Note: the PDK is modified. The flow below ran on ASAP7 with modified .lib files, in which the cells' delays, pin capacitances and power were randomly rescaled. The results are therefore not those of the original ASAP7. The other PDK files (.lef, .gds, wire RC) are unchanged.

## config.mk

```make
export PLATFORM = asap7
export DESIGN_NAME = lsu_mem_port
export DESIGN_NICKNAME = d
export VERILOG_FILES = /design/src/rtl/lsu_mem_port.sv
export SDC_FILE = /design/constraint.sdc
export NUM_CORES = 1
export LEC_CHECK = 0
export BC_NLDM_LIB_FILES = /design/modified/asap7sc7p5t_AO_RVT_FF_nldm_211120.lib /design/modified/asap7sc7p5t_INVBUF_RVT_FF_nldm_220122.lib /design/modified/asap7sc7p5t_OA_RVT_FF_nldm_211120.lib /design/modified/asap7sc7p5t_SIMPLE_RVT_FF_nldm_211120.lib /design/modified/asap7sc7p5t_SEQ_RVT_FF_nldm_220123.lib
export BUFFER_PORTS_ARGS = -buffer_cell BUFx2_ASAP7_75t_R
export CORE_UTILIZATION = 59
export CORNER = BC
export CTS_CLUSTER_DIAMETER = 40
export DETAILED_ROUTE_END_ITERATION = 16
export PLACE_DENSITY = 0.95
export SYNTH_ARGS = -nofsm -noshare
export SYNTH_HDL_FRONTEND = slang
export SYNTH_SLANG_ARGS = --single-unit
```

## constraint.sdc

```tcl
# times in ps, capacitances in fF
create_clock -name clk -period 450 [get_ports clk]
set_input_delay 45 -clock clk [delete_from_list [all_inputs] [get_ports clk]]
set_output_delay 45 -clock clk [all_outputs]
set_load 1 [all_outputs]
```

## src/rtl/lsu_mem_port.sv

```systemverilog
// Load/store unit driving a word-wide data memory without byte enables.
// Sub-word stores are performed as read-modify-write; loads are lane-selected and extended.
module lsu_mem_port #(
   parameter int unsigned TIMEOUT = 255
) (
   input  logic        clk,
   input  logic        reset,
   input  logic        req_valid,
   output logic        req_ready,
   input  logic        mem_write,
   input  logic [2:0]  load_type,
   input  logic [1:0]  store_type,
   input  logic [31:0] addr,
   input  logic [31:0] wdata,
   output logic        rsp_valid,
   input  logic        rsp_ready,
   output logic [31:0] rdata,
   output logic        err,
   output logic        mem_req,
   output logic        mem_we,
   output logic [31:0] mem_addr,
   output logic [31:0] mem_wdata,
   input  logic        mem_ack,
   input  logic [31:0] mem_rdata
);

   typedef enum logic [1:0] {S_IDLE, S_RD, S_WR, S_RESP} state_t;

   localparam logic [15:0] TO_LAST = 16'(TIMEOUT - 1);

   state_t      state_q, state_d;
   logic [1:0]  off_q, off_d;
   logic [15:0] wlo_q, wlo_d;
   logic        write_q, write_d;
   logic [2:0]  ltype_q, ltype_d;
   logic [1:0]  stype_q, stype_d;
   logic [31:0] rdata_q, rdata_d;
   logic        err_q, err_d;
   logic [31:0] maddr_q, maddr_d;
   logic [31:0] mwdata_q, mwdata_d;
   logic [15:0] cnt_q, cnt_d;

   logic        illegal, misaligned;
   logic [7:0]  ld_byte;
   logic [15:0] ld_half;
   logic [31:0] ld_val;
   logic [31:0] merged;

   always_comb begin
      illegal    = mem_write ? (store_type == 2'b11) : (load_type > 3'd4);
      misaligned = 1'b0;
      if (mem_write) begin
         case (store_type)
            2'b00:   misaligned = (addr[1:0] != 2'b00);
            2'b01:   misaligned = addr[0];
            default: misaligned = 1'b0;
         endcase
      end else begin
         case (load_type)
            3'd1, 3'd4: misaligned = addr[0];
            3'd2:       misaligned = (addr[1:0] != 2'b00);
            default:    misaligned = 1'b0;
         endcase
      end
   end

   always_comb begin
      ld_byte = mem_rdata[{off_q, 3'b000} +: 8];
      ld_half = mem_rdata[{off_q[1], 4'b0000} +: 16];
      case (ltype_q)
         3'd0:    ld_val = {{24{ld_byte[7]}}, ld_byte};
         3'd1:    ld_val = {{16{ld_half[15]}}, ld_half};
         3'd3:    ld_val = {24'd0, ld_byte};
         3'd4:    ld_val = {16'd0, ld_half};
         default: ld_val = mem_rdata;
      endcase
   end

   // Per-lane merge of the store data into the word just read back.
   for (genvar gi = 0; gi < 4; gi++) begin : g_lane
      localparam logic [1:0] LANE = 2'(gi);
      assign merged[8*gi +: 8] =
         (stype_q == 2'b10 && off_q == LANE)       ? wlo_q[7:0] :
         (stype_q == 2'b01 && off_q[1] == LANE[1]) ? wlo_q[8*(gi%2) +: 8] :
                                                     mem_rdata[8*gi +: 8];
   end

   always_comb begin
      state_d  = state_q;
      off_d    = off_q;
      wlo_d    = wlo_q;
      write_d  = write_q;
      ltype_d  = ltype_q;
      stype_d  = stype_q;
      rdata_d  = rdata_q;
      err_d    = err_q;
      maddr_d  = maddr_q;
      mwdata_d = mwdata_q;
      cnt_d    = cnt_q;
      case (state_q)
         S_IDLE: if (req_valid) begin
            off_d   = addr[1:0];
            wlo_d   = wdata[15:0];
            write_d = mem_write;
            ltype_d = load_type;
            stype_d = store_type;
            if (illegal || misaligned) begin
               state_d = S_RESP;
               err_d   = 1'b1;
               rdata_d = 32'd0;
            end else begin
               maddr_d = {addr[31:2], 2'b00};
               cnt_d   = 16'd0;
               if (mem_write && store_type == 2'b00) begin
                  state_d  = S_WR;
                  mwdata_d = wdata;
               end else begin
                  state_d = S_RD;
               end
            end
         end
         S_RD: if (mem_ack) begin
            cnt_d = 16'd0;
            if (write_q) begin
               mwdata_d = merged;
               state_d  = S_WR;
            end else begin
               rdata_d = ld_val;
               err_d   = 1'b0;
               state_d = S_RESP;
            end
         end else if (cnt_q == TO_LAST) begin
            state_d = S_RESP;
            err_d   = 1'b1;
            rdata_d = 32'd0;
         end else begin
            cnt_d = cnt_q + 16'd1;
         end
         S_WR: if (mem_ack) begin
            state_d = S_RESP;
            err_d   = 1'b0;
            rdata_d = 32'd0;
         end else if (cnt_q == TO_LAST) begin
            state_d = S_RESP;
            err_d   = 1'b1;
            rdata_d = 32'd0;
         end else begin
            cnt_d = cnt_q + 16'd1;
         end
         S_RESP: if (rsp_ready) state_d = S_IDLE;
         default: state_d = S_IDLE;
      endcase
   end

   always_ff @(posedge clk) begin
      if (reset) begin
         state_q  <= S_IDLE;
         off_q    <= 2'd0;
         wlo_q    <= 16'd0;
         write_q  <= 1'b0;
         ltype_q  <= 3'd0;
         stype_q  <= 2'd0;
         rdata_q  <= 32'd0;
         err_q    <= 1'b0;
         maddr_q  <= 32'd0;
         mwdata_q <= 32'd0;
         cnt_q    <= 16'd0;
      end else begin
         state_q  <= state_d;
         off_q    <= off_d;
         wlo_q    <= wlo_d;
         write_q  <= write_d;
         ltype_q  <= ltype_d;
         stype_q  <= stype_d;
         rdata_q  <= rdata_d;
         err_q    <= err_d;
         maddr_q  <= maddr_d;
         mwdata_q <= mwdata_d;
         cnt_q    <= cnt_d;
      end
   end

   assign req_ready = (state_q == S_IDLE);
   assign rsp_valid = (state_q == S_RESP);
   assign mem_req   = (state_q == S_RD) || (state_q == S_WR);
   assign mem_we    = (state_q == S_WR);
   assign mem_addr  = maddr_q;
   assign mem_wdata = mwdata_q;
   assign rdata     = rdata_q;
   assign err       = err_q;

endmodule

```

## asap7_excerpts/config.mk

```make
# Excerpt of asap7/config.mk
# The design's config.mk overrides what is set with ?=.
export DONT_USE_CELLS          = *x1p*_ASAP7* *xp*_ASAP7*
export DONT_USE_CELLS          += SDF* ICG*
export MIN_ROUTING_LAYER       ?= M2
export MIN_CLK_ROUTING_LAYER   ?= M4
export MAX_ROUTING_LAYER       ?= M7
```

## asap7_excerpts/tech.lef

```lef
# Excerpt of asap7/lef/asap7_tech_1x_201209.lef
LAYER M1
  TYPE ROUTING ;
  DIRECTION VERTICAL ;
  PITCH 0.036 ;
  WIDTH 0.018 ;
END M1
LAYER M2
  TYPE ROUTING ;
  DIRECTION HORIZONTAL ;
  WIDTH 0.018 ;
  PITCH 0.045 0.036 ;
END M2
LAYER M3
  TYPE ROUTING ;
  DIRECTION VERTICAL ;
  PITCH 0.036 ;
  WIDTH 0.018 ;
END M3
LAYER M4
  TYPE ROUTING ;
  DIRECTION HORIZONTAL ;
  PITCH 0.048 ;
  WIDTH 0.024 ;
END M4
LAYER M5
  TYPE ROUTING ;
  DIRECTION VERTICAL ;
  PITCH 0.048 ;
  WIDTH 0.024 ;
END M5
LAYER M6
  TYPE ROUTING ;
  DIRECTION HORIZONTAL ;
  PITCH 0.064 ;
  WIDTH 0.032 ;
END M6
LAYER M7
  TYPE ROUTING ;
  DIRECTION VERTICAL ;
  PITCH 0.064 ;
  WIDTH 0.032 ;
  TYPE ROUTING ;
  DIRECTION VERTICAL ;
END M7
# Excerpt of asap7/lef/asap7sc7p5t_28_R_1x_220121a.lef
SITE asap7sc7p5t
  CLASS CORE ;
  SIZE 0.054 BY 0.270 ;
END asap7sc7p5t
```

## asap7_excerpts/setRC.tcl

```tcl
# Excerpt of asap7/setRC.tcl
# kohm/um and fF/um, for estimates until the routed wires are extracted.
set_layer_rc -layer M2 -resistance 4.62311E-02 -capacitance 1.84542E-01
set_layer_rc -layer M3 -resistance 3.63251E-02 -capacitance 1.53955E-01
set_layer_rc -layer M4 -resistance 2.03083E-02 -capacitance 1.89434E-01
set_layer_rc -layer M5 -resistance 1.93005E-02 -capacitance 1.71593E-01
set_layer_rc -layer M6 -resistance 1.18619E-02 -capacitance 1.76146E-01
set_layer_rc -layer M7 -resistance 1.25311E-02 -capacitance 1.47030E-01
set_wire_rc -signal -resistance 3.23151E-02 -capacitance 1.73323E-01
set_wire_rc -clock -resistance 5.13971E-02 -capacitance 1.44549E-01
```

## asap7_excerpts/modified/cells.lib

```liberty
/* Modified .lib (not the original ASAP7 values) */
/* An excerpt, not the whole library; the values are the modified ones that the flow read. It holds,
   for a selection of cell families, the type with the most total area after synthesis of the first
   run. Some cells of the worst setup path after synthesis of the first run are included. Some of
   that path's arcs have their delay table, with only the index points near the path's slews and
   loads. Further tables are examples, with their first few index points only. Units and nominal
   conditions, the same in each file, are given once. Other cells, attributes and tables are
   omitted. */
/* /design/modified/asap7sc7p5t_AO_RVT_FF_nldm_211120.lib (modified) */
library (asap7sc7p5t_AO_RVT_FF_nldm_211120) {
  delay_model : table_lookup;
  capacitive_load_unit (1,ff);
  leakage_power_unit : "1pW";
  time_unit : "1ps";
  voltage_unit : "1V";
  nom_voltage : 0.77;
  lu_table_template (delay_template_7x7_x1) {
    variable_1 : input_net_transition;
    variable_2 : total_output_net_capacitance;
  }
  power_lut_template (power_template_7x7_x1) {
    variable_1 : input_transition_time;
    variable_2 : total_output_net_capacitance;
  }
  cell (AO21x1_ASAP7_75t_R) {
    area : 0.08748;
    leakage_power () {
      value : 70.533;
    }
    pin (Y) {
      direction : output;
      function : "(A1 * A2) + (B)";
      timing () {
        related_pin : "A1";
        timing_sense : positive_unate;
        timing_type : combinational;
        cell_rise (delay_template_7x7_x1) {
          index_1 ("5, 10");
          index_2 ("0.72, 1.44");
          values ( \
            "12.4286, 14.7214", \
            "13.3135, 15.6101" \
          );
        }
      }
      internal_power () {
        related_pin : "B";
        when : "(!A1 * !A2)";
        rise_power (power_template_7x7_x1) {
          index_1 ("5, 10");
          index_2 ("0.72, 1.44, 2.88");
          values ( \
            "0.127054, 0.133031, 0.138215", \
            "0.120954, 0.125872, 0.131237" \
          );
        }
      }
    }
    pin (A1) {
      direction : input;
      capacitance : 0.489806;
    }
    pin (A2) {
      direction : input;
      capacitance : 0.500997;
    }
    pin (B) {
      direction : input;
      capacitance : 0.501226;
    }
  }
}
/* /design/modified/asap7sc7p5t_INVBUF_RVT_FF_nldm_220122.lib (modified) */
library (asap7sc7p5t_INVBUF_RVT_FF_nldm_211120) {
  lu_table_template (delay_template_7x7_x1) {
    variable_1 : input_net_transition;
    variable_2 : total_output_net_capacitance;
  }
  cell (BUFx2_ASAP7_75t_R) {
    area : 0.0729;
    leakage_power () {
      value : 61.7548;
    }
    pin (Y) {
      direction : output;
      function : "A";
      timing () {
        related_pin : "A";
        timing_sense : positive_unate;
        timing_type : combinational;
        cell_rise (delay_template_7x7_x1) {
          index_1 ("5, 10, 20");
          index_2 ("1.44, 2.88, 5.76");
          values ( \
            "11.293, 13.3283, 16.9373", \
            "12.65, 14.6801, 18.2912", \
            "15.0548, 17.0722, 20.6742" \
          );
        }
      }
    }
    pin (A) {
      direction : input;
      capacitance : 0.542419;
    }
  }
  cell (INVx1_ASAP7_75t_R) {
    area : 0.04374;
    leakage_power () {
      value : 47.6197;
    }
    pin (Y) {
      direction : output;
      function : "!A";
      timing () {
        related_pin : "A";
        timing_sense : negative_unate;
        timing_type : combinational;
        cell_rise (delay_template_7x7_x1) {
          index_1 ("5, 10, 20");
          index_2 ("0.72, 1.44, 2.88");
          values ( \
            "7.67061, 10.5873, 16.2985", \
            "9.85347, 13.0709, 18.7564", \
            "12.9426, 17.2164, 23.9507" \
          );
        }
      }
    }
    pin (A) {
      direction : input;
      capacitance : 0.772599;
    }
  }
}
/* /design/modified/asap7sc7p5t_OA_RVT_FF_nldm_211120.lib (modified) */
library (asap7sc7p5t_OA_RVT_FF_nldm_211120) {
  lu_table_template (delay_template_7x7_x1) {
    variable_1 : input_net_transition;
    variable_2 : total_output_net_capacitance;
  }
  power_lut_template (power_template_7x7_x1) {
    variable_1 : input_transition_time;
    variable_2 : total_output_net_capacitance;
  }
  cell (OA211x2_ASAP7_75t_R) {
    area : 0.11664;
    leakage_power () {
      value : 172.496;
    }
    pin (Y) {
      direction : output;
      function : "(A1 * B * C) + (A2 * B * C)";
      timing () {
        related_pin : "A1";
        timing_sense : positive_unate;
        timing_type : combinational;
        cell_rise (delay_template_7x7_x1) {
          index_1 ("5, 10");
          index_2 ("1.44, 2.88");
          values ( \
            "19.5526, 22.4659", \
            "20.9865, 23.8032" \
          );
        }
      }
      internal_power () {
        related_pin : "C";
        when : "(!A1 * A2 * B)";
        rise_power (power_template_7x7_x1) {
          index_1 ("5, 10, 20");
          index_2 ("1.44, 2.88");
          values ( \
            "0.285408, 0.292869", \
            "0.282761, 0.28997", \
            "0.279476, 0.285566" \
          );
        }
      }
    }
    pin (A1) {
      direction : input;
      capacitance : 0.476226;
    }
    pin (A2) {
      direction : input;
      capacitance : 0.501969;
    }
    pin (B) {
      direction : input;
      capacitance : 0.384575;
    }
    pin (C) {
      direction : input;
      capacitance : 0.39359;
    }
  }
}
/* /design/modified/asap7sc7p5t_SIMPLE_RVT_FF_nldm_211120.lib (modified) */
library (asap7sc7p5t_SIMPLE_RVT_FF_nldm_250407) {
  lu_table_template (delay_template_7x7) {
    variable_1 : input_net_transition;
    variable_2 : total_output_net_capacitance;
  }
  cell (AND2x2_ASAP7_75t_R) {
    area : 0.08748;
    cell_leakage_power : 70.3699;
    leakage_power () {
      value : 70.3699;
    }
    pin (Y) {
      direction : output;
      function : "(A * B)";
    }
    pin (A) {
      direction : input;
      capacitance : 0.571182;
    }
    pin (B) {
      direction : input;
      capacitance : 0.582781;
    }
  }
  cell (AND3x2_ASAP7_75t_R) {
    area : 0.10206;
    pin (Y) {
      direction : output;
      function : "(A * B * C)";
      timing () {
        related_pin : "C";
        timing_sense : positive_unate;
        timing_type : combinational;
        cell_fall (delay_template_7x7) {
          index_1 ("10, 20");
          index_2 ("1.44, 2.88");
          values ( \
            "20.9365, 23.9548", \
            "25.4454, 28.4675" \
          );
        }
      }
    }
    pin (A) {
      direction : input;
      capacitance : 0.660667;
    }
    pin (B) {
      direction : input;
      capacitance : 0.618458;
    }
    pin (C) {
      direction : input;
      capacitance : 0.651973;
    }
  }
  cell (NAND2x1_ASAP7_75t_R) {
    area : 0.08748;
    cell_leakage_power : 67.181;
    leakage_power () {
      value : 67.181;
    }
    pin (Y) {
      direction : output;
      function : "(!A) + (!B)";
      timing () {
        related_pin : "A";
        timing_sense : negative_unate;
        timing_type : combinational;
        cell_rise (delay_template_7x7) {
          index_1 ("5, 10");
          index_2 ("0.72, 1.44");
          values ( \
            "11.012, 13.8552", \
            "13.3395, 16.1996" \
          );
        }
      }
    }
    pin (A) {
      direction : input;
      capacitance : 0.895553;
    }
    pin (B) {
      direction : input;
      capacitance : 0.896856;
    }
  }
  cell (NOR2x1_ASAP7_75t_R) {
    area : 0.08748;
    cell_leakage_power : 37.157;
    leakage_power () {
      value : 37.157;
    }
    pin (Y) {
      direction : output;
      function : "(!A * !B)";
      timing () {
        related_pin : "A";
        timing_sense : negative_unate;
        timing_type : combinational;
        cell_rise (delay_template_7x7) {
          index_1 ("5, 10");
          index_2 ("0.72, 1.44");
          values ( \
            "6.6585, 8.51233", \
            "7.85451, 9.76751" \
          );
        }
      }
    }
    pin (A) {
      direction : input;
      capacitance : 0.936918;
    }
    pin (B) {
      direction : input;
      capacitance : 0.949603;
    }
  }
  cell (OR2x2_ASAP7_75t_R) {
    area : 0.08748;
    cell_leakage_power : 150.587;
    leakage_power () {
      value : 150.587;
    }
    pin (Y) {
      direction : output;
      function : "(A) + (B)";
    }
    pin (A) {
      direction : input;
      capacitance : 0.522448;
    }
    pin (B) {
      direction : input;
      capacitance : 0.520558;
    }
  }
  cell (OR3x1_ASAP7_75t_R) {
    area : 0.08748;
    pin (Y) {
      direction : output;
      function : "(A) + (B) + (C)";
      timing () {
        related_pin : "C";
        timing_sense : positive_unate;
        timing_type : combinational;
        cell_fall (delay_template_7x7) {
          index_1 ("20, 40");
          index_2 ("0.72, 1.44, 2.88, 5.76");
          values ( \
            "27.919, 31.1119, 36.4371, 45.6782", \
            "31.1079, 34.4061, 39.8851, 49.2569" \
          );
        }
      }
    }
    pin (A) {
      direction : input;
      capacitance : 0.594862;
    }
    pin (B) {
      direction : input;
      capacitance : 0.558;
    }
    pin (C) {
      direction : input;
      capacitance : 0.588104;
    }
  }
  cell (OR3x2_ASAP7_75t_R) {
    area : 0.10206;
    pin (Y) {
      direction : output;
      function : "(A) + (B) + (C)";
      timing () {
        related_pin : "C";
        timing_sense : positive_unate;
        timing_type : combinational;
        cell_fall (delay_template_7x7) {
          index_1 ("20, 40");
          index_2 ("2.88, 5.76");
          values ( \
            "37.422, 43.3239", \
            "41.1932, 47.1791" \
          );
        }
      }
    }
    pin (A) {
      direction : input;
      capacitance : 0.59566;
    }
    pin (B) {
      direction : input;
      capacitance : 0.557952;
    }
    pin (C) {
      direction : input;
      capacitance : 0.585501;
    }
  }
  cell (OR4x2_ASAP7_75t_R) {
    area : 0.11664;
    pin (Y) {
      direction : output;
      function : "(A) + (B) + (C) + (D)";
      timing () {
        related_pin : "D";
        timing_sense : positive_unate;
        timing_type : combinational;
        cell_fall (delay_template_7x7) {
          index_1 ("10, 20");
          index_2 ("1.44, 2.88, 5.76");
          values ( \
            "40.5144, 44.6115, 51.1617", \
            "42.3475, 46.4426, 52.9975" \
          );
        }
      }
    }
    pin (A) {
      direction : input;
      capacitance : 0.597827;
    }
    pin (B) {
      direction : input;
      capacitance : 0.558713;
    }
    pin (C) {
      direction : input;
      capacitance : 0.556632;
    }
    pin (D) {
      direction : input;
      capacitance : 0.573041;
    }
  }
  cell (OR5x1_ASAP7_75t_R) {
    area : 0.11664;
    pin (Y) {
      direction : output;
      function : "(A) + (B) + (C) + (D) + (E)";
      timing () {
        related_pin : "A";
        timing_sense : positive_unate;
        timing_type : combinational;
        cell_fall (delay_template_7x7) {
          index_1 ("10, 20, 40");
          index_2 ("0.72, 1.44, 2.88");
          values ( \
            "32.2752, 36.2525, 42.6909", \
            "35.4124, 39.3888, 45.8134", \
            "41.6562, 45.7041, 52.1538" \
          );
        }
      }
    }
    pin (A) {
      direction : input;
      capacitance : 0.516279;
    }
    pin (B) {
      direction : input;
      capacitance : 0.475455;
    }
    pin (C) {
      direction : input;
      capacitance : 0.473631;
    }
    pin (D) {
      direction : input;
      capacitance : 0.474001;
    }
    pin (E) {
      direction : input;
      capacitance : 0.511101;
    }
  }
  cell (TIELOx1_ASAP7_75t_R) {
    area : 0.04374;
    cell_leakage_power : 1.80223;
    leakage_power () {
      value : 1.80223;
    }
    pin (L) {
      direction : output;
      function : "0";
    }
  }
  cell (XNOR2x2_ASAP7_75t_R) {
    area : 0.16038;
    cell_leakage_power : 128.123;
    leakage_power () {
      value : 128.123;
    }
    pin (Y) {
      direction : output;
      function : "(A * B) + (!A * !B)";
      timing () {
        related_pin : "A";
        timing_sense : non_unate;
        timing_type : combinational;
        cell_rise (delay_template_7x7) {
          index_1 ("5, 10, 20");
          index_2 ("1.44, 2.88, 5.76");
          values ( \
            "26.7485, 29.6735, 34.9248", \
            "28.239, 31.1709, 36.417", \
            "30.8476, 33.7758, 39.0354" \
          );
        }
      }
    }
    pin (A) {
      direction : input;
      capacitance : 1.07142;
    }
    pin (B) {
      direction : input;
      capacitance : 1.0042;
    }
  }
}
/* /design/modified/asap7sc7p5t_SEQ_RVT_FF_nldm_220123.lib (modified) */
library (asap7sc7p5t_SEQ_RVT_FF_nldm_220123) {
  lu_table_template (delay_template_7x7) {
    variable_1 : input_net_transition;
    variable_2 : total_output_net_capacitance;
  }
  power_lut_template (passive_power_template_7x1) {
    variable_1 : input_transition_time;
  }
  cell (DFFHQNx1_ASAP7_75t_R) {
    area : 0.2916;
    leakage_power () {
      value : 134.121;
    }
    pin (QN) {
      direction : output;
      function : "IQN";
      timing () {
        related_pin : "CLK";
        timing_sense : non_unate;
        timing_type : rising_edge;
        cell_fall (delay_template_7x7) {
          index_1 ("5, 10, 20");
          index_2 ("2.88, 5.76");
          values ( \
            "39.9029, 48.4085", \
            "41.3712, 49.8758", \
            "43.9727, 52.4801" \
          );
        }
      }
    }
    pin (CLK) {
      direction : input;
      capacitance : 0.480249;
      internal_power () {
        when : "(!D * !QN)";
        fall_power (passive_power_template_7x1) {
          index_1 ("5, 10");
          values ( \
            "1.09491, 1.08607" \
          );
        }
      }
    }
    pin (D) {
      direction : input;
      capacitance : 0.571642;
    }
    ff (IQN,IQNN) {
      clocked_on : "CLK";
      next_state : "!D";
    }
  }
}
```

Results with the modified .lib:
## Yosys cells after proc, flatten, opt, wreduce, memory -nomap -nowiden

Index checks and enable logic that the tools add are counted.

- Add/subtract/negate cells: 1
- Order comparisons: 1
- Eq/ne operators: 26
- Shift-type cells: 2
- Mux-type cells: 48
- Bitwise gates (word level): 2
- Reductions and logical operators: 23

Operator list:

| cell | number |
|---|---|
| $mux 32 | 11 |
| $pmux 32 s4 | 1 |
| $pmux 32 s3 | 1 |
| $mux 16 | 5 |
| $mux 8 | 8 |
| $pmux 32 s2 | 1 |
| $pmux 16 s3 | 1 |
| $shiftx 32x6->16 | 1 |
| $shiftx 32x6->8 | 1 |
| $add 16x1->16 const B | 1 |
| $eq 16x8->1 const B | 1 |
| $mux 2 | 7 |
| $eq 2x2->1 const B | 6 |
| $ne 2x2->1 const B | 5 |
| $mux 1 | 9 |
| $eq 2x1->1 const B | 4 |
| $pmux 2 s4 | 1 |
| $reduce_and 4->1 | 2 |
| $logic_and 1x1->1 | 7 |
| $eq 3x1->1 const B | 2 |
| $eq 3x2->1 const B | 2 |
| $eq 3x3->1 const B | 2 |
| $logic_not 2->1 | 3 |
| $ne 2x1->1 const B | 3 |
| other kinds (13) | 18 |

- Flip-flop bits (word level): 137
- Bits of input ports: 107
- Output and inout bits: 101
- Word-level logic and storage cells: 114

## Longest topological paths before layout

Gate-level depths: netlist of the first run.

- Depth after elaboration: 8
- Gate-level depth with buffers: 10
- Gate-level depth less buffers: 6

## Worst setup path after synthesis of the first run

OpenSTA, ideal clock, no wires.

- Kind: reg2reg
- Start point: register cnt_q[1]
- End point: register cnt_q[13]
- Setup time: 7.4 ps
- Arrival time: 261.4 ps
- Required time: 442.6 ps
- Setup slack: 181.2 ps
- Stages on the path, launching flop included: 7
- Path buffers: 0
- Period minus slack after synthesis: 268.8 ps
- Cell sequence: DFFHQNx1 > OR5x1 > OR3x2 > OR4x2 > OR3x1 > OR3x1 > AND3x2

- Word-level cells in the longest chain between the ends: 4
- Elaborated cells between the ends (all ways): 6
- Those cells by class: 1 x add/sub; 1 x eq/ne; 4 x mux

RTL lines:

| element | RTL line | text |
|---|---|---|
| from (decl) | 41 | `logic [15:0] cnt_q, cnt_d;` |
| from (signal assigned) | 179 | `cnt_q <= cnt_d;` |
| $add 16x1->16 or $eq 16x8->1 (tied branches) | n/a |  |
| $mux 16 (*) | 132, 143 |  |
| $mux 16, on equally long branches | 139, 122 |  |
| $pmux 16 s3 (*) | 100 | `case (state_q)` |

Every way passes the cells marked *; elsewhere a longest branch is shown, timed or not. The select of a mux whose other input is x is not followed.
A chain may end at the register's enable or synchronous reset.

## Final worst setup path of the first run

- Start point: register state_q[1]
- End point: register mwdata_q[5] (netlist: mem_wdata[5])

- Word-level cells in the longest chain between the ends: 3
- Elaborated cells between the ends (all ways): 10
- Those cells by class: 6 x eq/ne; 1 x mux; 3 x reduce/logical

RTL lines:

| element | RTL line | text |
|---|---|---|
| from (decl) | 31 | `state_t state_q, state_d;` |
| from (signal assigned) | 169 | `state_q <= state_d;` |
| $eq 2x1->1 or $logic_not 2->1 (tied branches) | 100 |  |
| $ne 2x2->1 (no source line), or another cell as far along | n/a |  |
| $reduce_and 6->1 (no source line) | n/a |  |
| to (signal assigned) | 178 | `mwdata_q <= mwdata_d;` |
| to (decl) | 40 | `logic [31:0] mwdata_q, mwdata_d;` |

Several ways; a longest one is shown, not always the timed one.

## The excerpt's cells in the synthesized netlist of the first run

Cells by type:

| cell type | number | area (um^2) |
|---|---|---|
| DFFHQNx1 | 137 | 39.949 |
| OA211x2 | 117 | 13.647 |
| AO21x1 | 128 | 11.197 |
| INVx1 | 154 | 6.736 |
| NAND2x1 | 72 | 6.299 |
| BUFx2 | 82 | 5.978 |
| AND2x2 | 37 | 3.237 |
| OR2x2 | 13 | 1.137 |
| NOR2x1 | 10 | 0.875 |
| OR3x1 | 8 | 0.700 |
| OR4x2 | 3 | 0.350 |
| XNOR2x2 | 1 | 0.160 |
| OR5x1 | 1 | 0.117 |
| AND3x2 | 1 | 0.102 |
| OR3x2 | 1 | 0.102 |
| TIELOx1 | 1 | 0.044 |
| types not in the excerpt (18) | 171 | 20.631 |
| all cells | 937 | 111.260 |

## Cell delays on the worst setup path before layout of the first run

OpenSTA, ideal clock, no wires.

- Kind: reg2reg
- Clock arrival at the launching flip-flop: 0.0 ps

Arcs:

| cell type | pins | edge in and out | slew at the input (ps) | fanout | load capacitance (fF) | arc delay (ps) | arrival at the output (ps) |
|---|---|---|---|---|---|---|---|
| DFFHQNx1 | CLK->QN | rise->fall | 0.0 | 5 | 3.66 | 40.7 | 40.7 |
| OR5x1 | A->Y | fall->fall | 27.3 | 4 | 2.55 | 46.7 | 87.4 |
| OR3x2 | C->Y | fall->fall | 26.3 | 5 | 3.62 | 40.1 | 127.5 |
| OR4x2 | D->Y | fall->fall | 19.8 | 7 | 4.72 | 50.6 | 178.1 |
| OR3x1 | C->Y | fall->fall | 25.9 | 3 | 2.49 | 36.0 | 214.1 |
| OR3x1 | C->Y | fall->fall | 21.8 | 1 | 0.64 | 27.9 | 242.0 |
| AND3x2 | C->Y | fall->fall | 10.6 | 1 | 0.57 | 19.4 | 261.4 |

- Arrival time: 261.4 ps
- Required time: 442.6 ps
- Setup slack: 181.2 ps

Results with the modified .lib:
==> results of run 1 <==
-- layout by cell type (no fill, tap or decap), drive strengths merged --
master	instances
DFFHQN	137
OA31	2
BUF	234
AO31	2
NOR2	10
XNOR2	1
AO211	4
OR4	14
OA21	21
AND3	27
AOI211	7
INV	165
OR3	10
AND2	37
AO21	128
OA211	117
OR2	14
AO221	4
AO32	15
TIELO	2
OR5	1
NAND2	72
OAI21	27
AO22	15
AOI21	6
AOI221	2
AND4	15
OAI22	11
-- layer usage --
| layer | share of wire, % | track usage [%] | vias to the layer above |
|---|---|---|---|
| M1 | - | - | 3541 |
| M7 | 0 | 0 | - |
| M6 | 0 | 0 | 0 |
| M5 | 8.4 | 6.42 | 0 |
| M2 | 30 | 27.6 | 4744 |
| M3 | 48 | 26.5 | 827 |
| M4 | 14 | 4.02 | 187 |
-- per-stage QoR --
step                      hold WS (ps)  total power (W)  area (µm²)  instances
after CTS                         4.06          0.00199         130       1200
after detailed placement          34.1          0.00143         124       1168
after global placement            33.7          0.00143         124       1168
final                             3.49          0.00200         130       1200
after floorplan                   32.9          0.00133         111        938
after global routing              1.98          0.00204         130       1200
-- how the worst max path moves through the flow --
| stage | slack [ps] | to | startpoint | depth (start not counted) |
|---|---|---|---|---|
| after floorplan | 181 | cnt_q[13]$_SDFFE_PP0P_ | cnt_q[1]$_SDFFE_PP0P_ | 6 |
| final | 134 | mem_wdata[5]$_SDFFE_PP0P_ | state_q[1]$_SDFFE_PP0P_ | 7 |
| after detailed placement | 141 | mem_wdata[4]$_SDFFE_PP0P_ | state_q[1]$_SDFFE_PP0P_ | 7 |
| after CTS | 143 | mem_wdata[5]$_SDFFE_PP0P_ | state_q[1]$_SDFFE_PP0P_ | 7 |
| after global routing | 126 | mem_wdata[3]$_SDFFE_PP0P_ | state_q[1]$_SDFFE_PP0P_ | 7 |
| after global placement | 149 | mem_wdata[21]$_SDFFE_PP0P_ | state_q[1]$_SDFFE_PP0P_ | 7 |
-- flip-flops by register name, summed over array words and instances (netlist names), 2 cells and up --
| name | cells |
|---|---|
| state_q | 2 |
| ltype_q | 3 |
| stype_q | 2 |
| rdata | 32 |
| off_q | 2 |
| mem_addr | 30 |
| mem_wdata | 32 |
| cnt_q | 16 |
| wlo_q | 16 |
-- where the power goes --
part / internal [W] / switching [W]
logic: 0.000303 / 0.000249
registers: 0.000826 / 0.0000439
clock network: 0.000365 / 0.000214
total: 0.00149 / 0.000508
-- cell families (layout without fill, tap and decap cells) --
group,Yosys count,after routing
AOI/OAI and AO/OA,361,361
xor gates and xnor gates,1,1
buffers and inverters,237,399
DFF,137,137
other,1,2
and+or+nand+nor,200,200
-- area by class of cell --
type / instances / area [µm²] / area share [%]
flip-flops and latches: 137 / 39.9 / 30.8
clock buffers: 21 / 4.65 / 3.59
repair buffers: 213 / 15.7 / 12.1
well taps: 100 / 2.92 / 2.25
tie cells: 2 / 0.0875 / 0.0675
inverters: 154 / 6.75 / 5.21
multi-input cells: 562 / 58.5 / 45.1
clock inverters: 11 / 1.12 / 0.866
==> impl_metrics.csv, run 1 <==
group,metric,value,unit
logic_synthesis,synth.top_cells.by_count,"INVx1, DFFHQNx1, AO21x1",
critical_path,crit_required,500,ps
timing,fin_crit_sh,70.1,%
critical_path,worstPathMaxFanout,26,
critical_path,worst_r2r_path_depth,7,
route,vias,9299,
critical_path,critPathBufInv,2,
critical_path,worstSetupPathType,"register to register",
timing,final-hold-violation-count,0,
hold_path,min_from,"reset",
logic_synthesis,synthArstFlopShare,0,%
clock_tree,root_buffer,"BUFx4",
critical_path,cp_top_family,"simple AND/OR/NAND/NOR gates",
logic_synthesis,synth_area_per_cell,0.119,µm²
logic_synthesis,synthCells,937,
logic_synthesis,yosysSeqAreaShare,35.9,%
critical_path,critPathLaunchType,"register",
cells_and_area,antenna_cells,0,
timing,fmax,3170,MHz
cells_and_area,nets,1194,
logic_synthesis,synth_comb_area_leader,"compound AO/OA/AOI/OAI gates",
logic_synthesis,synth_top_cell_area_share,35.9,%
grt,grt-ovfl-total,0,
clock_tree,clkTransAtPathRegs,13,ps
die,boundaryPins,208,
grt,grt_pass1_vias,8508,
placement,gp_congestion,0.593,
job,maxCapViolCount,0,
power_and_ir_drop,leakage,80.8,nW
clock_tree,cts_repair_resize_count,0,
critical_path,cp.arrival,365,ps
grt,grt_util_all_layers,13.2,%
timing,final_max_slew_viol_count,0,
logic_synthesis,synth-simple-area-share,16.3,%
hold_path,hp-class,"input port to register",
cells_and_area,final_core_util,70.3,%
timing,min_period,316,ps
logic_synthesis,synth_xor_area_share,0.144,%
clock_tree,cts_hold_buf,0,
critical_path,rr_startpoint,"state_q[1]$_SDFFE_PP0P_",
clock_tree,cts_tree,"done",
die,die_h,15.7,µm
clock_tree,numCtsBuffers,17,
critical_path,r2r_slack,134,ps
clock_tree,clock-sinks,137,
critical_path,crit_chain,"NAND2x1, INVx1, NAND2x1, BUFx3, AO21x1, NOR2x1, AO21x1",
logic_synthesis,synth_compound_area_share,36.1,%
hold_path,hold_depth,2,
logic_synthesis,synthAdderAreaFrac,0,%
hold_path,hold_path_end,"err$_SDFFE_PP0P_",
route,via_per_inst,7.75,
placement,preCtsSetupSlack,141,ps
run_status,status,"completed",
logic_synthesis,synth_top_cell_by_area,"DFFHQNx1",
placement,place_hpwl,2040,µm
die,fp.dieW,15.7,µm
logic_synthesis,synth_cell_types,34,
timing,clock-skew-final,5.08,ps
route,wl_m2,832,µm
timing,fin_ws,134,ps
logic_synthesis,yosysWarnings,1,
die,coreArea,184,µm²
logic_synthesis,synth.top_cells.by_area,"DFFHQNx1, OA211x2, AO21x1",
clock_tree,cts_setup_buffers,0,
die,row_count,50,
critical_path,max_stage_delay,55,ps
route,first_pass_iters,4,
logic_synthesis,syn-cell-area,111,µm²
grt,grt_max_degree,92,
die,dieArea,247,µm²
power_and_ir_drop,irDropWorstVdd,5.17,mV
route,drt_iter0_drc,339,
route,route.detailed.wl_per_inst,2.30,µm
route,drc,0,
power_and_ir_drop,p_per_area,15400,nW/µm²
cells_and_area,drive_above_1_share,40.9,%
timing,setup_violations,0,
die,start_util,60.3,%
route,m3_wirelength,1320,µm
cells_and_area,syn_to_final_growth,16.5,%
timing,worst_slew_pin_slew,135,ps
clock_tree,clockBufferDepth,2,
clock_tree,htreeDepth,4,
logic_synthesis,synth_most_common_cell,"INVx1",
placement,portBuffers,205,
timing,finalSetupTns,0,ps
grt,grt_pass1_wl,4200,µm
logic_synthesis,synth-seq-cells,137,
route,ant_nets,0,
route,routed_wl,2760,µm
route,m4_wirelength,373,µm
logic_synthesis,synth_flop_cell,"DFFHQNx1",
critical_path,r2r_end,"mem_wdata[5]$_SDFFE_PP0P_",
critical_path,critPathSlowestCell,"AO21x1",
clock_tree,clk_latency,54,ps
cells_and_area,fill_cells,859,
timing,rsz0062_at_grt,"no",
critical_path,critPathCaptureType,"register",
timing,max-slew-margin-rel,57.8,%
Note: power is estimated with default switching activity, not from simulation.
==> run 2, diff against run 1 <==
Settings changed: CORE_UTILIZATION 59 to 50, PLACE_DENSITY 0.95 to 0.89.
Clock period 450 ps to 260 ps, I/O delays scaled along.
Results with the modified .lib:
==> run 2 against run 1 <==
First-iteration DRC count fell by 9.4%. Setup slack got worse by 130 ps. Non-clock buffer count rose by 101. Critical path type unchanged.
==> impl_metrics.csv, run 2 (synthesis gave the netlist of run 1 again) <==
group,metric,value,unit
run_status,status,"completed",
clock_tree,cts_tree,"done",
critical_path,critPathCaptureType,"register",
route,via_per_inst,7.45,
die,fp.dieW,16.9,µm
timing,rsz0062_at_grt,"no",
route,routed_wl,2890,µm
critical_path,crit_required,308,ps
hold_path,hp-class,"input port to register",
cells_and_area,syn_to_final_growth,23.5,%
clock_tree,htreeDepth,4,
grt,busiest_layer,"M2",
placement,portBuffers,205,
timing,whs,0.848,ps
route,ant_nets,0,
clock_tree,clock-sinks,137,
cells_and_area,layout_common_cells,"BUFx2, INVx1, DFFHQNx1",
power_and_ir_drop,power.total,0.00347,W
grt,grt_pass1_vias,8771,
grt,grt_use_m4,3.13,%
die,die_h,16.9,µm
grt,grt-ovfl-total,0,
placement,place_hpwl,2100,µm
cells_and_area,seqCellArea,39.9,µm²
timing,setup_violations,0,
grt,grtUsagem2,25.1,%
die,row_count,54,
clock_tree,clockBufferDepth,2,
route,vias,9748,
timing,fin_crit_sh,96.9,%
route,drc,0,
cells_and_area,nets,1295,
cells_and_area,drive_above_1_share,45.9,%
timing,min_period,252,ps
cells_and_area,fill_cells,1039,
job,maxCapViolCount,0,
cells_and_area,stdcell_count,1309,
placement,preCtsSetupSlack,10.8,ps
clock_tree,cts_repair_resize_count,0,
timing,fin_ws,8.09,ps
clock_tree,clk_latency,55,ps
grt,grt_max_degree,63,
cells_and_area,multiInputGateArea,58.5,µm²
critical_path,worstSetupPathType,"register to register",
die,start_util,51.4,%
timing,max-slew-margin-rel,73.2,%
clock_tree,clkTransAtPathRegs,13,ps
critical_path,worst_r2r_path_depth,6,
power_and_ir_drop,p_per_area,25300,nW/µm²
cells_and_area,layout_commonest_cell,"BUFx2",
timing,fmax,3970,MHz
critical_path,cp.arrival,300,ps
placement,gp_congestion,0.565,
grt,gr-usage-m3,25.1,%
timing,final-hold-violation-count,0,
route,drt_iter0_drc,307,
die,coreArea,217,µm²
die,boundaryPins,208,
die,dieArea,286,µm²
grt,grt_pass1_wl,4360,µm
route,route.detailed.wl_per_inst,2.21,µm
grt,grt_util_all_layers,11.9,%
placement,placed_cells,1205,
clock_tree,root_buffer,"BUFx4",
timing,final_max_slew_viol_count,0,
route,first_pass_iters,4,
critical_path,critPathLaunchType,"register",
power_and_ir_drop,leakage,85.0,nW
timing,worst_slew_pin_slew,85.8,ps
timing,clock-skew-final,4.55,ps
hold_path,hold_depth,3,
clock_tree,numCtsBuffers,17,
critical_path,worstPathMaxFanout,3,
power_and_ir_drop,irDropWorstVdd,7.67,mV
clock_tree,cts_setup_buffers,0,
cells_and_area,antenna_cells,0,
run 2: cell types whose count changed in the layout (fill, tap and decap cells not counted):
cell / change
INVx3: +2
BUFx3: +27
BUFx16f: -1
INVx6: -3
INVx4: +1
BUFx4f: +1
BUFx6f: +2
BUFx2: +72
run 2: final timing paths:
check,from,endpoint,slack (ps)
max,cnt_q[3]$_SDFFE_PP0P_,cnt_q[13]$_SDFFE_PP0P_,8
min,addr[27],mem_addr[27]$_SDFFE_PP0P_,0.8
max reg2reg,cnt_q[3]$_SDFFE_PP0P_,cnt_q[13]$_SDFFE_PP0P_,8
min reg2reg,rdata[29]$_SDFFE_PP0P_,rdata[29]$_SDFFE_PP0P_,34
run 2: layer usage:
metal  routed length, µm  vias up
M5                   174        3
M2                   930     5042
M3                  1470      772
M1                     -     3743
M7                     0        -
M6                     0        3
M4                   310      185
run 2: stage by stage:
step	cell area, µm²	util (%)	setup TNS (ps)
6_report	137	63.5	0
5_1_grt	137	63.5	0
4_1_cts	137	63.3	0
3_5_place_dp	127	58.5	0
3_3_place_gp	127	58.5	0
2_1_floorplan	111	-	-8.79
run 2: repair_timing:
action | in CTS | in global routing
setup endpoints to repair | 0 | 0
hold buffers | 66 | 6
endpoints found under the hold margin | 60 | 6
run 2: final cells by class:
type | instances | area share, %
clock buffers | 21 | 3.24
flip-flops and latches | 137 | 29.1
repair buffers | 314 | 17.2
multi-input cells | 562 | 42.5
well taps | 108 | 2.29
tie cells | 2 | 0.0636
inverters | 154 | 4.91
clock inverters | 11 | 0.732
run 2: where the power goes:
group / switching [W] / internal (W)
Sequential: 0.0000625 / 0.00143
Clock: 0.000359 / 0.000597
Combinational: 0.000458 / 0.000567
Total: 0.000879 / 0.00259
run 2: worst max-delay path: stages (launching register included):
cell and delay, ps:
DFFHQNx1 40, OR5x1 45, OR3x2 33, OR4x2 43, OR3x1 35, OR3x1 28
AND3x2 20
==> run 3, diff against run 2 <==
Settings changed: BUFFER_PORTS_ARGS -buffer_cell BUFx2_ASAP7_75t_R to default, CORE_UTILIZATION 50 to 58, DONT_BUFFER_PORTS from default to 1.
Results with the modified .lib:
==> run 3 against run 2 <==
Non-clock buffer count down 92. Sequential power about the same. Count of clock-buffer cells in the layout fell by 1. Worst hold slack better by 0.33 ps. Total power decreased by 0.74%. Combinational power fell by 4%. Design area shrank 4.8%. Critical endpoint unchanged. Largest power group unchanged.
==> impl_metrics.csv, run 3 (synthesis gave the netlist of run 1 again) <==
group,metric,value,unit
timing,fmax,3890,MHz
cells_and_area,fill_cells,802,
clock_tree,cts_tree,"done",
timing,worst_slew_pin_slew,107,ps
grt,grt_pass1_wl,4460,µm
placement,placed_cells,992,
timing,fin_crit_sh,98.8,%
critical_path,cp.arrival,306,ps
timing,final-hold-violation-count,0,
timing,max-slew-margin-rel,66.7,%
timing,whs,1.18,ps
critical_path,critPathLaunchType,"register",
die,row_count,51,
die,coreArea,190,µm²
cells_and_area,layout_commonest_cell,"BUFx2",
route,drt_iter0_drc,387,
route,first_pass_iters,4,
clock_tree,clock-sinks,137,
placement,place_hpwl,1960,µm
grt,grt_pass1_vias,8851,
job,maxCapViolCount,0,
clock_tree,root_buffer,"BUFx4",
clock_tree,clk_latency,56,ps
die,die_h,15.9,µm
timing,min_period,257,ps
clock_tree,htreeDepth,4,
clock_tree,clkTransAtPathRegs,13,ps
critical_path,crit_required,309,ps
timing,clock-skew-final,6.56,ps
critical_path,critPathCaptureType,"register",
hold_path,hp-class,"input port to register",
power_and_ir_drop,irDropWorstVdd,7.53,mV
cells_and_area,nets,1203,
timing,rsz0062_at_grt,"no",
die,fp.dieW,15.9,µm
timing,final_max_slew_viol_count,0,
route,drc,0,
grt,grt_util_all_layers,14.1,%
route,route.detailed.wl_per_inst,2.49,µm
clock_tree,cts_setup_buffers,0,
route,routed_wl,3020,µm
power_and_ir_drop,leakage,81.7,nW
run_status,status,"completed",
critical_path,worstSetupPathType,"register to register",
die,boundaryPins,208,
route,vias,9732,
cells_and_area,antenna_cells,0,
cells_and_area,layout_common_cells,"BUFx2, INVx1, DFFHQNx1",
route,via_per_inst,8.04,
cells_and_area,stdcell_count,1211,
power_and_ir_drop,p_per_area,26300,nW/µm²
route,ant_nets,0,
die,start_util,58.4,%
placement,gp_congestion,0.601,
cells_and_area,final_core_util,68.8,%
critical_path,worstPathMaxFanout,3,
timing,setup_violations,0,
cells_and_area,drive_above_1_share,41.5,%
clock_tree,clockBufferDepth,2,
die,dieArea,251,µm²
cells_and_area,syn_to_final_growth,17.7,%
clock_tree,numCtsBuffers,17,
placement,portBuffers,0,
grt,grt-ovfl-total,0,
grt,grt_max_degree,72,
run 3: changes by cell type in the layout (fill, tap and decap cells not counted):
cell,previous run,this run
INVx1,153,152
CKINVDCx6p67,0,1
INVx5,5,3
BUFx2,277,187
INVx3,2,1
INVx4,2,4
BUFx3,34,31
BUFx6f,3,4
BUFx4f,1,0
INVx6,1,3
run 3: report_power, final:
part	switching [W]	internal [W]
Clock	0.000377	0.000592
Sequential	0.0000635	0.00143
Combinational	0.000449	0.000537
run 3: routing by layer:
| layer | vias up | wire length (µm) | global-route usage [%] |
|---|---|---|---|
| M1 | 3559 | - | - |
| M5 | 0 | 248 | 6.46 |
| M6 | 0 | 0 | 0 |
| M7 | - | 0 | 0 |
| M3 | 998 | 1500 | 29.7 |
| M2 | 4949 | 843 | 28.0 |
| M4 | 226 | 421 | 4.64 |
run 3: through the flow:
stage / setup TNS [ps] / worst slack, ps / total power [W] / cell area, µm²
4_1_cts: 0 / 6.55 / 0.00342 / 130
3_5_place_dp: 0 / 7.23 / 0.00237 / 112
2_1_floorplan: -8.79 / -8.79 / 0.00230 / 111
5_1_grt: 0 / 1.34 / 0.00351 / 131
3_3_place_gp: 0 / 11.1 / 0.00236 / 112
6_report: 0 / 3.23 / 0.00345 / 131
run 3: path summary, 6_finish.rpt:
check / from / to / slack (ps) / depth (start not counted)
worst min register to register: rdata[29]$_SDFFE_PP0P_ / rdata[29]$_SDFFE_PP0P_ / 34 / 1
worst max-delay path: cnt_q[4]$_SDFFE_PP0P_ / cnt_q[13]$_SDFFE_PP0P_ / 3 / 6
worst min-delay path: addr[27] / mem_addr[27]$_SDFFE_PP0P_ / 1 / 3
worst max register to register: cnt_q[4]$_SDFFE_PP0P_ / cnt_q[13]$_SDFFE_PP0P_ / 3 / 6
run 3: layout make-up:
class	count	area (µm²)	share of cell area, %
multi-input cells	562	58.5	44.7
inverters	154	6.77	5.17
clock inverters	12	1.43	1.09
clock buffers	20	4.33	3.31
repair buffers	222	16.9	12.9
tie cells	2	0.0875	0.0668
flip-flops and latches	137	39.9	30.5
well taps	102	2.97	2.27
run 3: timing repair:
| action | in CTS | in global routing |
|---|---|---|
| endpoints found under the setup margin | 0 | 16 |
| hold buffers | 173 | 14 |
| endpoints found under the hold margin | 107 | 14 |
| resized for setup | 0 | 1 |
run 3: worst max-delay path, cell delays in order, from the launching register on:
cell and delay (ps):
DFFHQNx1 41, OR5x1 46, OR3x2 33, OR4x2 43, OR3x1 36, OR3x1 29
AND3x2 20
